## src/rtl/wbs_pkg.sv

```systemverilog
// rtl/wbs_pkg.sv - shared state enum and default sizing for the weight bit sequencer
package wbs_pkg;

  typedef enum logic [1:0] {
    ST_IDLE = 2'd0,
    ST_LOAD = 2'd1,
    ST_RUN  = 2'd2,
    ST_DONE = 2'd3
  } wbs_state_e;

  localparam int WBS_DATA_WIDTH  = 8;
  localparam int WBS_VEC_LENGTH  = 16;
  localparam int WBS_NUM_COLUMNS = WBS_DATA_WIDTH;

endpackage

```

## src/rtl/sign_mag_convert.sv

```systemverilog
// rtl/sign_mag_convert.sv - combinational two's-complement to sign/magnitude for one lane
module sign_mag_convert #(
  parameter int WIDTH = 8
) (
  input  logic [WIDTH-1:0] value,
  output logic             sign,
  output logic [WIDTH-1:0] magnitude
);

  // The most negative value maps onto itself, which reads as 2^(WIDTH-1) unsigned.
  always_comb begin
    sign      = value[WIDTH-1];
    magnitude = value[WIDTH-1] ? (~value + 1'b1) : value;
  end

endmodule

```

## src/rtl/weight_bit_sequencer.sv

```systemverilog
// rtl/weight_bit_sequencer.sv - streams sign/magnitude weight bit columns to a bit-serial MAC
// Optional feature: WBS_ZERO_SKIP_EN skips columns that are zero in every lane.
module weight_bit_sequencer
  import wbs_pkg::*;
#(
  parameter int DATA_WIDTH = WBS_DATA_WIDTH,
  parameter int VEC_LENGTH = WBS_VEC_LENGTH
) (
  input  logic                                  clk,
  input  logic                                  reset,
  input  logic                                  w_valid,
  output logic                                  w_ready,
  input  logic [VEC_LENGTH-1:0][DATA_WIDTH-1:0] w_in,
  input  logic                                  w_load,
  output logic [VEC_LENGTH-1:0]                 sign,
  output logic [VEC_LENGTH-1:0]                 w_bit,
  output logic [$clog2(DATA_WIDTH)-1:0]         column_idx,
  output logic                                  en,
  output logic                                  load_accum,
  output logic                                  vec_done
);

  localparam int CW = $clog2(DATA_WIDTH);

  logic [VEC_LENGTH-1:0][DATA_WIDTH-1:0] conv_mag;
  logic [VEC_LENGTH-1:0]                 conv_sign;

  for (genvar j = 0; j < VEC_LENGTH; j++) begin : g_lane
    sign_mag_convert #(.WIDTH(DATA_WIDTH)) u_conv (
      .value     (w_in[j]),
      .sign      (conv_sign[j]),
      .magnitude (conv_mag[j])
    );
  end

  wbs_state_e                            state_q, state_d;
  logic [CW-1:0]                         col_q, col_d;
  logic [VEC_LENGTH-1:0][DATA_WIDTH-1:0] mag_q, mag_d;
  logic [VEC_LENGTH-1:0]                 sign_q, sign_d;
  logic [VEC_LENGTH-1:0]                 w_bit_q, w_bit_d;
  logic [CW-1:0]                         column_idx_q, column_idx_d;
  logic                                  en_q, en_d;
  logic                                  load_accum_q, load_accum_d;
  logic                                  vec_done_q, vec_done_d;
  logic                                  w_ready_q, w_ready_d;

  logic [DATA_WIDTH-1:0] col_mask;
  logic                  search;
  logic                  found;
  logic [CW-1:0]         nxt;
  int                    lo;

  always_comb begin
    state_d      = state_q;
    col_d        = col_q;
    mag_d        = mag_q;
    sign_d       = sign_q;
    en_d         = 1'b0;
    load_accum_d = 1'b0;
    vec_done_d   = 1'b0;
    w_bit_d      = '0;
    column_idx_d = '0;
    search       = 1'b0;
    lo           = 0;

    case (state_q)
      ST_IDLE: begin
        if (w_valid) begin
          mag_d  = conv_mag;
          sign_d = conv_sign;
          if (w_load) begin
            state_d      = ST_LOAD;
            load_accum_d = 1'b1;
          end else begin
            search = 1'b1;
          end
        end
      end
      ST_LOAD: search = 1'b1;
      ST_RUN: begin
        search = 1'b1;
        lo     = int'(col_q) + 1;
      end
      ST_DONE: state_d = ST_IDLE;
      default: state_d = ST_IDLE;
    endcase

`ifdef WBS_ZERO_SKIP_EN
    col_mask = '0;
    for (int j = 0; j < VEC_LENGTH; j++) begin
      col_mask = col_mask | mag_d[j];
    end
`else
    col_mask = '1;
`endif

    // Lowest column at or above lo that still carries a set bit.
    found = 1'b0;
    nxt   = '0;
    for (int c = DATA_WIDTH - 1; c >= 0; c--) begin
      if (col_mask[c] && (c >= lo)) begin
        found = 1'b1;
        nxt   = CW'(c);
      end
    end

    if (search) begin
      if (found) begin
        state_d      = ST_RUN;
        col_d        = nxt;
        en_d         = 1'b1;
        column_idx_d = nxt;
        for (int j = 0; j < VEC_LENGTH; j++) begin
          w_bit_d[j] = mag_d[j][nxt];
        end
      end else if (state_q == ST_IDLE) begin
        // An empty vector taken straight into RUN still spends one idle RUN cycle.
        state_d = ST_RUN;
        col_d   = '0;
      end else begin
        state_d    = ST_DONE;
        vec_done_d = 1'b1;
      end
    end

    w_ready_d = (state_d == ST_IDLE);
  end

  always_ff @(posedge clk) begin
    if (!reset) begin
      state_q      <= ST_IDLE;
      col_q        <= '0;
      mag_q        <= '0;
      sign_q       <= '0;
      w_bit_q      <= '0;
      column_idx_q <= '0;
      en_q         <= 1'b0;
      load_accum_q <= 1'b0;
      vec_done_q   <= 1'b0;
      w_ready_q    <= 1'b1;
    end else begin
      state_q      <= state_d;
      col_q        <= col_d;
      mag_q        <= mag_d;
      sign_q       <= sign_d;
      w_bit_q      <= w_bit_d;
      column_idx_q <= column_idx_d;
      en_q         <= en_d;
      load_accum_q <= load_accum_d;
      vec_done_q   <= vec_done_d;
      w_ready_q    <= w_ready_d;
    end
  end

  assign w_ready    = w_ready_q;
  assign sign       = sign_q;
  assign w_bit      = w_bit_q;
  assign column_idx = column_idx_q;
  assign en         = en_q;
  assign load_accum = load_accum_q;
  assign vec_done   = vec_done_q;

endmodule

```

## config.mk

```make
export PLATFORM = asap7
export DESIGN_NAME = weight_bit_sequencer
export DESIGN_NICKNAME = d
export VERILOG_FILES = /design/src/rtl/wbs_pkg.sv /design/src/rtl/sign_mag_convert.sv /design/src/rtl/weight_bit_sequencer.sv
export SDC_FILE = /design/constraint.sdc
export NUM_CORES = 1
export LEC_CHECK = 0
export BUFFER_PORTS_ARGS = -buffer_cell BUFx2_ASAP7_75t_R
export CORE_MARGIN = 0.75
export CORE_UTILIZATION = 55
export CORNER = BC
export CTS_CLUSTER_DIAMETER = 40
export CTS_CLUSTER_SIZE = 28
export DETAILED_ROUTE_END_ITERATION = 8
export GPL_TIMING_DRIVEN = 0
export PLACE_DENSITY_LB_ADDON = 0.08
export SYNTH_ARGS = -nofsm -noshare
export SYNTH_HDL_FRONTEND = slang
export SYNTH_SLANG_ARGS = --single-unit
```

## constraint.sdc

```tcl
# times in ps, capacitances in fF
create_clock -name clk -period 274 [get_ports clk]
set_input_delay 13.7 -clock clk [delete_from_list [all_inputs] [get_ports clk]]
set_output_delay 13.7 -clock clk [all_outputs]
set_load 1 [all_outputs]
```

==> results of run 1 <==
worst max-delay path by stage:
stage / cells after the start / endpoint
2_1_floorplan: 6 / w_bit[10]
6_report: 8 / mag_q[103]
3_3_place_gp: 6 / w_bit[9]
4_1_cts: 8 / mag_q[79]
3_5_place_dp: 6 / w_bit[11]
5_1_grt: 8 / mag_q[103]
worst max-delay path, cell delays in order, from the launching register on:
cell and delay, ps:
DFFHQNx1 54, BUFx6f 24, AND3x4 20, BUFx4f 20
BUFx3 29, BUFx2 35, NAND2x1 17, BUFx2 15
AND3x1 17
metrics by stage:
step | hold WS, ps | utilization | setup slack [ps] | instances
finish | 1.671 | 0.7044 | 25.27 | 1782
detailed placement | 31.64 | 0.6136 | 32.08 | 1493
global route | 0.04868 | 0.7044 | 21.38 | 1782
floorplan | 15.07 | - | 64.93 | 1219
CTS | 0.0009159 | 0.7029 | 31.08 | 1776
global placement | 31.53 | 0.6136 | 31.68 | 1493
placed cells by master (no fill, tap or decap), types with 17 or more instances in the layout:
cell type / synthesis / final
OAI21x1: 32 / 32
OR3x1: 35 / 35
OA31x2: 17 / 17
AO21x1: 19 / 19
OR4x1: 77 / 77
OA21x2: 32 / 32
NOR2x1: 31 / 31
NAND2x1: 148 / 148
DFFHQNx1: 172 / 172
AOI21x1: 34 / 34
AND2x2: 48 / 48
XNOR2x2: 33 / 33
INVx1: 92 / 92
OA211x2: 111 / 111
BUFx2: 80 / 490
AND4x1: 49 / 49
AND3x1: 86 / 86
cell families (layout without fill, tap and decap cells):
kind of cell	after synthesis	after routing	synth area share
simple gates	514	514	0.3121
buf+inv	202	643	0.08453
compound gates	281	281	0.2269
xor+xnor	50	50	0.05198
flops	172	172	0.3245
routing by layer:
layer  track usage  wire length, um
M7               0                0
M3          0.3689             2442
M5         0.05023              191
M4         0.04806              594
M6               0                7
M2          0.3582             1558
cells in the mapped netlist, types with 3 or more instances:
master | number | share of area
AO221x1 | 16 | 0.015
BUFx6f | 8 | 0.0075
BUFx4f | 6 | 0.0045
OR4x1 | 77 | 0.051
BUFx2 | 80 | 0.038
BUFx3 | 14 | 0.0079
AND4x1 | 49 | 0.032
OAI21x1 | 32 | 0.024
XOR2x2 | 16 | 0.017
OA21x2 | 32 | 0.021
AOI211x1 | 16 | 0.018
XNOR2x2 | 33 | 0.034
OR3x2 | 3 | 0.0020
OR3x1 | 35 | 0.020
AND5x1 | 16 | 0.012
AND3x1 | 86 | 0.049
OAI22x1 | 3 | 0.0028
OA31x2 | 17 | 0.024
INVx1 | 92 | 0.026
OA211x2 | 111 | 0.084
OR5x1 | 16 | 0.012
AND2x2 | 48 | 0.027
NOR2x1 | 31 | 0.018
DFFHQNx1 | 172 | 0.32
NAND2x1 | 148 | 0.084
AO21x1 | 19 | 0.011
AOI21x1 | 34 | 0.026
area by class of cell:
cell class	instances	share of cell area
buffer	108	0.04594
timing repair buffer	409	0.1535
tap	122	0.01832
clock buffer	24	0.02748
multi-input combinational	845	0.4702
sequential	172	0.2582
inverter	94	0.02132
clock inverter	8	0.004955
report_power, final:
group          total (W)  internal [W]  switching [W]  leakage (nW)
sequential       0.00109       0.00105      0.0000371          27.8
clock           0.000983      0.000573       0.000410          5.74
combinational   0.000812      0.000408       0.000403          93.7
total            0.00288       0.00203       0.000850           127
flip-flops by register name, indices dropped and copies added (netlist names):
signal,count
vec_done,1
w_bit,16
w_ready,1
sign,16
col_q,3
state_q,2
load_accum,1
mag_q,128
column_idx,3
en,1
==> run metrics, run 1 <==
critical path class reg2reg; Area after DPL 169.2 um2; RR Endpoint mag_q[103]; Worst Hold End mag_q[43]; Detail Route Antenna Nets 0; DP Wirelength 3151 um; post-synthesis instance area 154.5 um2; largest net degree at the start of global routing 17; Die Wd 18.26 um; Avg Inst Size Synth 0.1268 um2; Hold WC Path Type in2reg; Hold Fails Final Rpt 0; Site Rows 61; io pins 171; Final Wtd Congestion 0.6026; Filler cells 1,447; Area Overhead vs Synth 25.67%; drt total wl 4794 um; RR Startpoint state_q[1]; outcome finished clean; nets 1,779; R2R setup slack 25 ps; total core area 275.7 um2; worst hold start w_in[43]; CTS Buffer Depth 2; Tmin final 248.7 ps; worst-skew pair later-pin latency 66 ps; Lkg Pwr 127.2 nW; Netlist cell types 35; Setup Buffers After CTS 0; vias in the first global route 13.12k; H-tree depth 4; clock sinks 172; Vias 14.31k; Slew Viols, Final 0; Buffers on Ports 152; Max Cap Viol 0; Sum Neg Setup Slack 0 ps; total global routing overflow 0; clock skew 3.844 ps; Max Clk Rate 4.020 GHz; worst-margin pin slew 61.80 ps; Synth Instances 1,219; RSZ-0062 raised after global routing false; Post-CTS Hold Fix Bufs 251; CTS tree done; CP Max Fanout 10; Synth async-reset ratio 0; WP data arrival 305 ps; fin area 194.2 um2; worst setup path startpoint state_q[1]; WL per Instance 2.690 um; n_diodes 0; multi-input combinational cell area 91.33 um2; CP Launch Type register; residual DRC count 0; Seq/Total Area, Yosys 0.3245; PostCTS Resize Cnt 0; main flop type after synthesis DFFHQNx1; vias per cell 8.030; Tot Pwr 0.002880 W; Setup Viol. Count Final 0; full die area 333.5 um2; sequential cell area 50.16 um2; first-pass GRT wire length 7034 um; Die Height 18.26 um; Inserted Clock Buffers 17; Clock transition at path regs 14 ps; Worst Setup End Kind register; Syn. warnings 1; root buffer cell BUFx4; PwrDens 14,830 nW/um2; Net Count, Synth 1,351; DRT iter0 DRCs 350; First-pass DRT Iterations 5; FF+latch count, synth 172; overall routing resource usage 0.1702; worst path required time 330 ps; Hold Path Depth 4; final worst path period share 0.9078; share of cells above drive strength 1 0.4910; R2R cell count 8; Worst slew margin 0.8069; Initial Utilization 0.5605; VDD IR max 5.728 mV
No activity file was read; power rests on OpenSTA's default activity.
==> run 2: changes to the inputs <==
- CORE_UTILIZATION: 55 -> 53
- HOLD_SLACK_MARGIN: unset -> 15.0
- clock period: 274 -> 210 ps (I/O delays scaled with it)
==> run 2 against run 1 <==
  * Clock-buffer cell count fell by 2
  * Sequential power rose by 30%
  * Via count rose by 5.8%
  * Utilization rose by 1.7 points
  * Clock power rose by 23%
  * Cell count rose by 10%
  * Maximum frequency rose by 11%
  * First-iteration DRC count rose by 1.1%
  * Hold slack improved by 13 ps
  * The run now ends with negative setup slack unresolved
  * Clock skew rose by 0.37 ps
  * Highest routed layer is now M5
  * Total power rose by 33%
  * Critical path depth did not move
==> run metrics, run 2 (same netlist as run 1, synthesis figures left out) <==
commonest non-fill, non-tap cell in the layout BUFx2; worst-skew pair later-pin latency 65 ps (about the same); DRT iter0 DRCs 354 (+1.1%); failing checks negative setup slack; CTS tree done; First-pass DRT Iterations 5 (unchanged); Max Clk Rate 4.475 GHz (+11%); Detail Route Antenna Nets 0 (unchanged); Area Overhead vs Synth 35.49%; H-tree depth 4 (unchanged); worst-margin pin slew 51.54 ps (-10.26 ps); Fin Hold WS 14.96 ps (+13.29 ps); root buffer cell BUFx4; max reg flops 128 (unchanged); Hold Fails Final Rpt 0 (unchanged); critical path class reg2reg; worst path required time 265 ps (-65 ps); io pins 171 (unchanged); fin area 209.4 um2 (+7.8%); total global routing overflow 0 (unchanged); share of cells above drive strength 1 0.5454 (+0.05444); CP Launch Type register; clock sinks 172 (unchanged); RSZ-0062 raised after global routing true; Max Cap Viol 0 (unchanged); vias per cell 7.704 (-4.1%); Inserted Clock Buffers 17 (unchanged); PwrDens 18,280 nW/um2 (+23%); Die Height 18.58 um (+1.7%); CP Max Fanout 10 (unchanged); Site Rows 63 (+3.3%); outcome complete, but fails checks; Largest Register mag_q; Hold WC Path Type in2reg; Lkg Pwr 139.5 nW (+9.7%); residual DRC count 0 (unchanged); nets 1,958 (+10%); n_diodes 0 (unchanged); Final Core Density 0.7214 (+0.01698); setup ws final -13.44 ps (-38.71 ps); WP data arrival 279 ps (-26 ps); Die Wd 18.58 um (+1.7%); Worst slew margin 0.8389 (+0.03206); full die area 345.1 um2 (+3.5%); Clock transition at path regs 15 ps (about the same); total core area 290.3 um2 (+5.3%); overall routing resource usage 0.1698 (-0.0004065); VDD IR max 7.442 mV (+30%); Area after DPL 169.3 um2 (about the same); largest net degree at the start of global routing 17 (unchanged); Vias 15.14k (+5.8%); Final Wtd Congestion 0.6014 (-0.20%); Slew Viols, Final 0 (unchanged); Worst Setup End Kind register; vias in the first global route 13.27k (+1.2%); first-pass GRT wire length 7143 um (+1.5%); Setup Viol. Count Final 54 (+54); CTS Buffer Depth 2 (unchanged); DP Wirelength 3156 um (+0.17%); Initial Utilization 0.5324 (-0.02810); clock skew 4.210 ps (+0.3668 ps); Tmin final 223.4 ps (-25.29 ps); final worst path period share 1.064 (+0.1562); most frequent cells in the layout BUFx2 (623), DFFHQNx1 (170), NAND2x1 (145); drt total wl 5058 um (+5.5%); WL per Instance 2.574 um (-4.3%); Buffers on Ports 152 (unchanged)
==> run 2: per-stage QoR <==
step | power (W) | TNS (ps) | setup WS (ps) | cells
floorplan | 0.002151 | 0 | 0.9267 | 1219
global placement | 0.002374 | -1540 | -31.20 | 1497
detailed placement | 0.002379 | -1525 | -31.24 | 1497
CTS | 0.003727 | -66.42 | -6.756 | 1847
global route | 0.003897 | -358.9 | -15.79 | 1965
finish | 0.003828 | -206.2 | -13.44 | 1965
==> run 2: area by class of cell <==
type / count / area, um2
inverters: 94 / 4.155
multi-input cells: 845 / 91.78
plain buffers: 108 / 10.59
clock buffers: 22 / 4.826
well taps: 126 / 3.674
repair buffers: 588 / 43.32
fillers: 1521 / 80.86
clock inverters: 10 / 0.8748
flip-flops and latches: 172 / 50.18
==> run 2: power by group <==
part	switching [W]	total, W	internal (W)
Combinational	0.000564	0.00120	0.000634
Clock	0.000530	0.00121	0.000681
Sequential	0.0000488	0.00142	0.00137
Total	0.00114	0.00383	0.00268
==> run 2: worst paths after layout <==
kind         cells after the start        from   endpoint  slack [ps]
max reg2reg                      8  state_q[0]  w_bit[10]         -13
min                              6    w_in[48]  mag_q[48]          15
min reg2reg                      1    col_q[2]   col_q[2]          42
max                              8  state_q[0]  w_bit[10]         -13
==> run 2: per-layer routing <==
| layer | track usage | wire (um) | vias to the layer above |
|---|---|---|---|
| M5 | 0.04577 | 188 | 0 |
| M1 | - | - | 5614 |
| M3 | 0.3680 | 2580 | 1232 |
| M2 | 0.3702 | 1683 | 8083 |
| M4 | 0.03834 | 606 | 210 |
| M7 | 0 | 0 | - |
| M6 | 0 | 0 | 0 |
==> run 2: what timing repair did <==
item,4_1_cts,5_1_grt
pin swaps,3,2
gates cloned,2,1
resized for setup,58,13
setup buffers,6,13
hold endpoints to repair,169,107
endpoints found under the setup margin,90,94
hold buffers,310,104
==> run 2: worst max-delay path, cell delays in order (launching register included) <==
cell,delay (ps)
DFFHQNx1,48
BUFx6f,21
NAND3x2,19
BUFx6f,19
BUFx6f,17
OR4x1,16
AND4x1,25
OA211x2,20
OA211x2,20
==> run 3: changes to the inputs <==
- ABC_AREA: unset -> 1
- CORE_ASPECT_RATIO: unset -> 0.6
- CORE_MARGIN: 0.75 -> 1.2
- CORE_UTILIZATION: 53 -> 54
==> run 3 against run 2 <==
  * The run now ends clean
  * Hold slack improved by 0.065 ps
  * Setup slack improved by 15 ps
  * Sequential power about the same
  * Register-to-register slack improved by 15 ps
  * Utilization increased by 2.9 points
  * Largest power group is now the clock network
  * Highest routed layer is now M6
==> run metrics, run 3 <==
outcome finished clean; Largest Register mag_q; residual DRC count 0 (unchanged); post-synth top area share 0.2842 (-0.04035); Vias 15.68k (+3.5%); share of cells above drive strength 1 0.4684 (-0.07702); CP delay by family, top buffers and inverters; Seq/Total Area, Yosys 0.2842 (-0.04035); nets 2,254 (+15%); commonest non-fill, non-tap cell in the layout BUFx2; CTS Buffer Depth 2 (unchanged); Hold WC Path Type in2reg; Lkg Pwr 155.4 nW (+11%); post-synthesis instance area 176.5 um2 (+14%); Synth async-reset ratio 0 (unchanged); FF+latch count, synth 172 (unchanged); drt total wl 5265 um (+4.1%); max reg flops 128 (unchanged); Filler cells 1,568 (+3.1%); max incr delay on CP 48 ps (about the same); DP Wirelength 3427 um (+8.6%); Die Height 16.40 um (-12%); main flop type after synthesis DFFHQNx1; Fin Hold WS 15.02 ps (+0.06500 ps); Syn. warnings 1 (unchanged); Net Count, Synth 1,572 (+16%); CTS tree done; worst-margin pin slew 65.17 ps (+13.63 ps); PwrDens 19,190 nW/um2 (+4.9%); Avg Inst Size Synth 0.1226 um2 (-3.3%); vias in the first global route 13.73k (+3.4%); clock skew 6.279 ps (+2.068 ps); First-pass DRT Iterations 4 (-1); io pins 171 (unchanged); WL per Instance 2.354 um (-8.6%); CP Max Fanout 10 (unchanged); most frequent cells in the layout BUFx2 (687), AOI21x1 (216), NOR2x1 (192); Final Wtd Congestion 0.5852 (-2.7%); Sum Neg Setup Slack 0 ps (+206.2 ps); Buffers on Ports 146 (-3.9%); top cells by area, synth DFFHQNx1 (28%), AOI21x1 (14%), OAI21x1 (11%); worst-skew pair later-pin latency 65 ps (about the same); DRT iter0 DRCs 194 (-45%); Detail Route Antenna Nets 0 (unchanged); overall routing resource usage 0.1424 (-0.02740); VDD IR max 9.019 mV (+21%); sequential cell area 50.20 um2 (about the same); clock sinks 172 (unchanged); WP data arrival 259 ps (-20 ps); RSZ-0062 raised after global routing true; Inserted Clock Buffers 17 (unchanged); first-pass GRT wire length 7403 um (+3.6%); Clock transition at path regs 11 ps (-4 ps); Initial Utilization 0.5507 (+0.01825); Most common cell on crit path AOI21x1; multi-input combinational cell area 111.2 um2 (+21%); final worst path period share 0.9925 (-0.07147); post-synth top area cell DFFHQNx1; Slowest cell on crit path DFFHQNx2; total core area 320.5 um2 (+10%); crit-path cells NAND2x2 -> NOR2x2 -> BUFx6f -> BUFx6f -> AND3x1 -> AOI21x1 -> BUFx2 -> AOI21x1 -> OAI21x1 -> AOI21x1; Worst Setup End Kind register; Slew Viols, Final 0 (unchanged); Hold Fails Final Rpt 0 (unchanged); Synth Instances 1,440 (+18%); Netlist cell types 28 (-20%); largest net degree at the start of global routing 17 (unchanged); full die area 422.2 um2 (+22%); Max Cap Viol 0 (unchanged); H-tree depth 4 (unchanged); worst path required time 261 ps (-5 ps); Setup Viol. Count Final 0 (-100%); WP buf/inv 3 (unchanged); total global routing overflow 0 (unchanged); critical path class reg2reg; CP Launch Type register; Final Core Density 0.7507 (+0.02932); Worst slew margin 0.7964 (-0.04258); most common cell in the synthesized netlist AOI21x1; Tmin final 208.4 ps (-15.01 ps); Area Overhead vs Synth 36.32%; Synth top cells by count AOI21x1 (216), NOR2x1 (192), DFFHQNx1 (172), OAI21x1 (172), INVx1 (160); Max Clk Rate 4.798 GHz (+7.2%); root buffer cell BUFx8; vias per cell 7.008 (-9.0%); Die Wd 25.74 um (+39%); Site Rows 51 (-19%); n_diodes 0 (unchanged)
## run 3: changes by cell type in the layout (fill, tap and decap cells not counted), sizes merged, moves of 67 or more
cell / change
OR4: -77
AOI21: +182
NOR2: +164
OA211: -111
OAI21: +140
BUF: +67
## run 3: per-layer routing
metal / up-vias / wire, um / track usage
M2: 8426 / 1944 / 0.3397
M3: 1078 / 2483 / 0.2738
M7: - / 0 / 0
M5: 4 / 176 / 0.03433
M6: 0 / 1 / 0
M1: 5991 / - / -
M4: 177 / 660 / 0.04460
## run 3: power breakdown
| part | total (W) | switching (W) | internal [W] | leakage [nW] |
|---|---|---|---|---|
| clock network | 0.00176 | 0.000592 | 0.00117 | 8.85 |
| logic | 0.00145 | 0.000784 | 0.000667 | 118 |
| registers | 0.00140 | 0.0000326 | 0.00137 | 28.1 |
| total | 0.00462 | 0.00141 | 0.00321 | 155 |
## run 3: through the flow
step,total power [W],worst slack [ps],instance area [um2],cells
6_report,0.004616,1.567,240.6,2237
4_1_cts,0.004484,-2.678,226.4,2074
5_1_grt,0.004701,-3.551,240.6,2237
3_5_place_dp,0.002577,-29.45,190.1,1688
2_1_floorplan,0.002340,2.517,176.5,1440
3_3_place_gp,0.002569,-28.23,190.1,1688
## run 3: logic make-up after synthesis
family | after synthesis | synth area share
xor+xnor | 57 | 0.05180
simple gates | 519 | 0.2879
buf+inv | 259 | 0.08658
flops | 172 | 0.2842
compound gates | 433 | 0.2895
## run 3: worst paths after layout
check                   from         end  slack (ps)  cells past startpoint
setup / recovery  state_q[1]   w_bit[10]           2                     10
hold / removal     w_in[120]  mag_q[120]          15                      6
setup reg to reg  state_q[1]   w_bit[10]           2                     10
hold reg to reg    mag_q[83]   mag_q[83]          47                      2
## run 3: cell type report
| cell class | count | share of cell area |
|---|---|---|
| Buffer | 95 | 0.04569 |
| Clock buffer | 27 | 0.03466 |
| Clock inverter | 5 | 0.002182 |
| Inverter | 164 | 0.03097 |
| Multi-Input combinational cell | 1009 | 0.4624 |
| Sequential cell | 172 | 0.2086 |
| Tap cell | 102 | 0.01236 |
| Timing Repair Buffer | 663 | 0.2031 |
## run 3: worst register-to-register path: cells and delay by family, from the launching register on
family / cells / stage delay [ps]
DFF: 1 / 48
AOI/OAI and AO/OA: 4 / 39
buffers and inverters: 3 / 54
and+or+nand+nor: 3 / 57
## run 3: timing repair
item                                    4_1_cts  5_1_grt
cloned                                        0        4
endpoints found under the hold margin       170      101
setup buffers                                 7       11
pin swaps                                     1        2
endpoints found under the setup margin       78       26
resized for setup                            47       54
hold buffers                                347      148
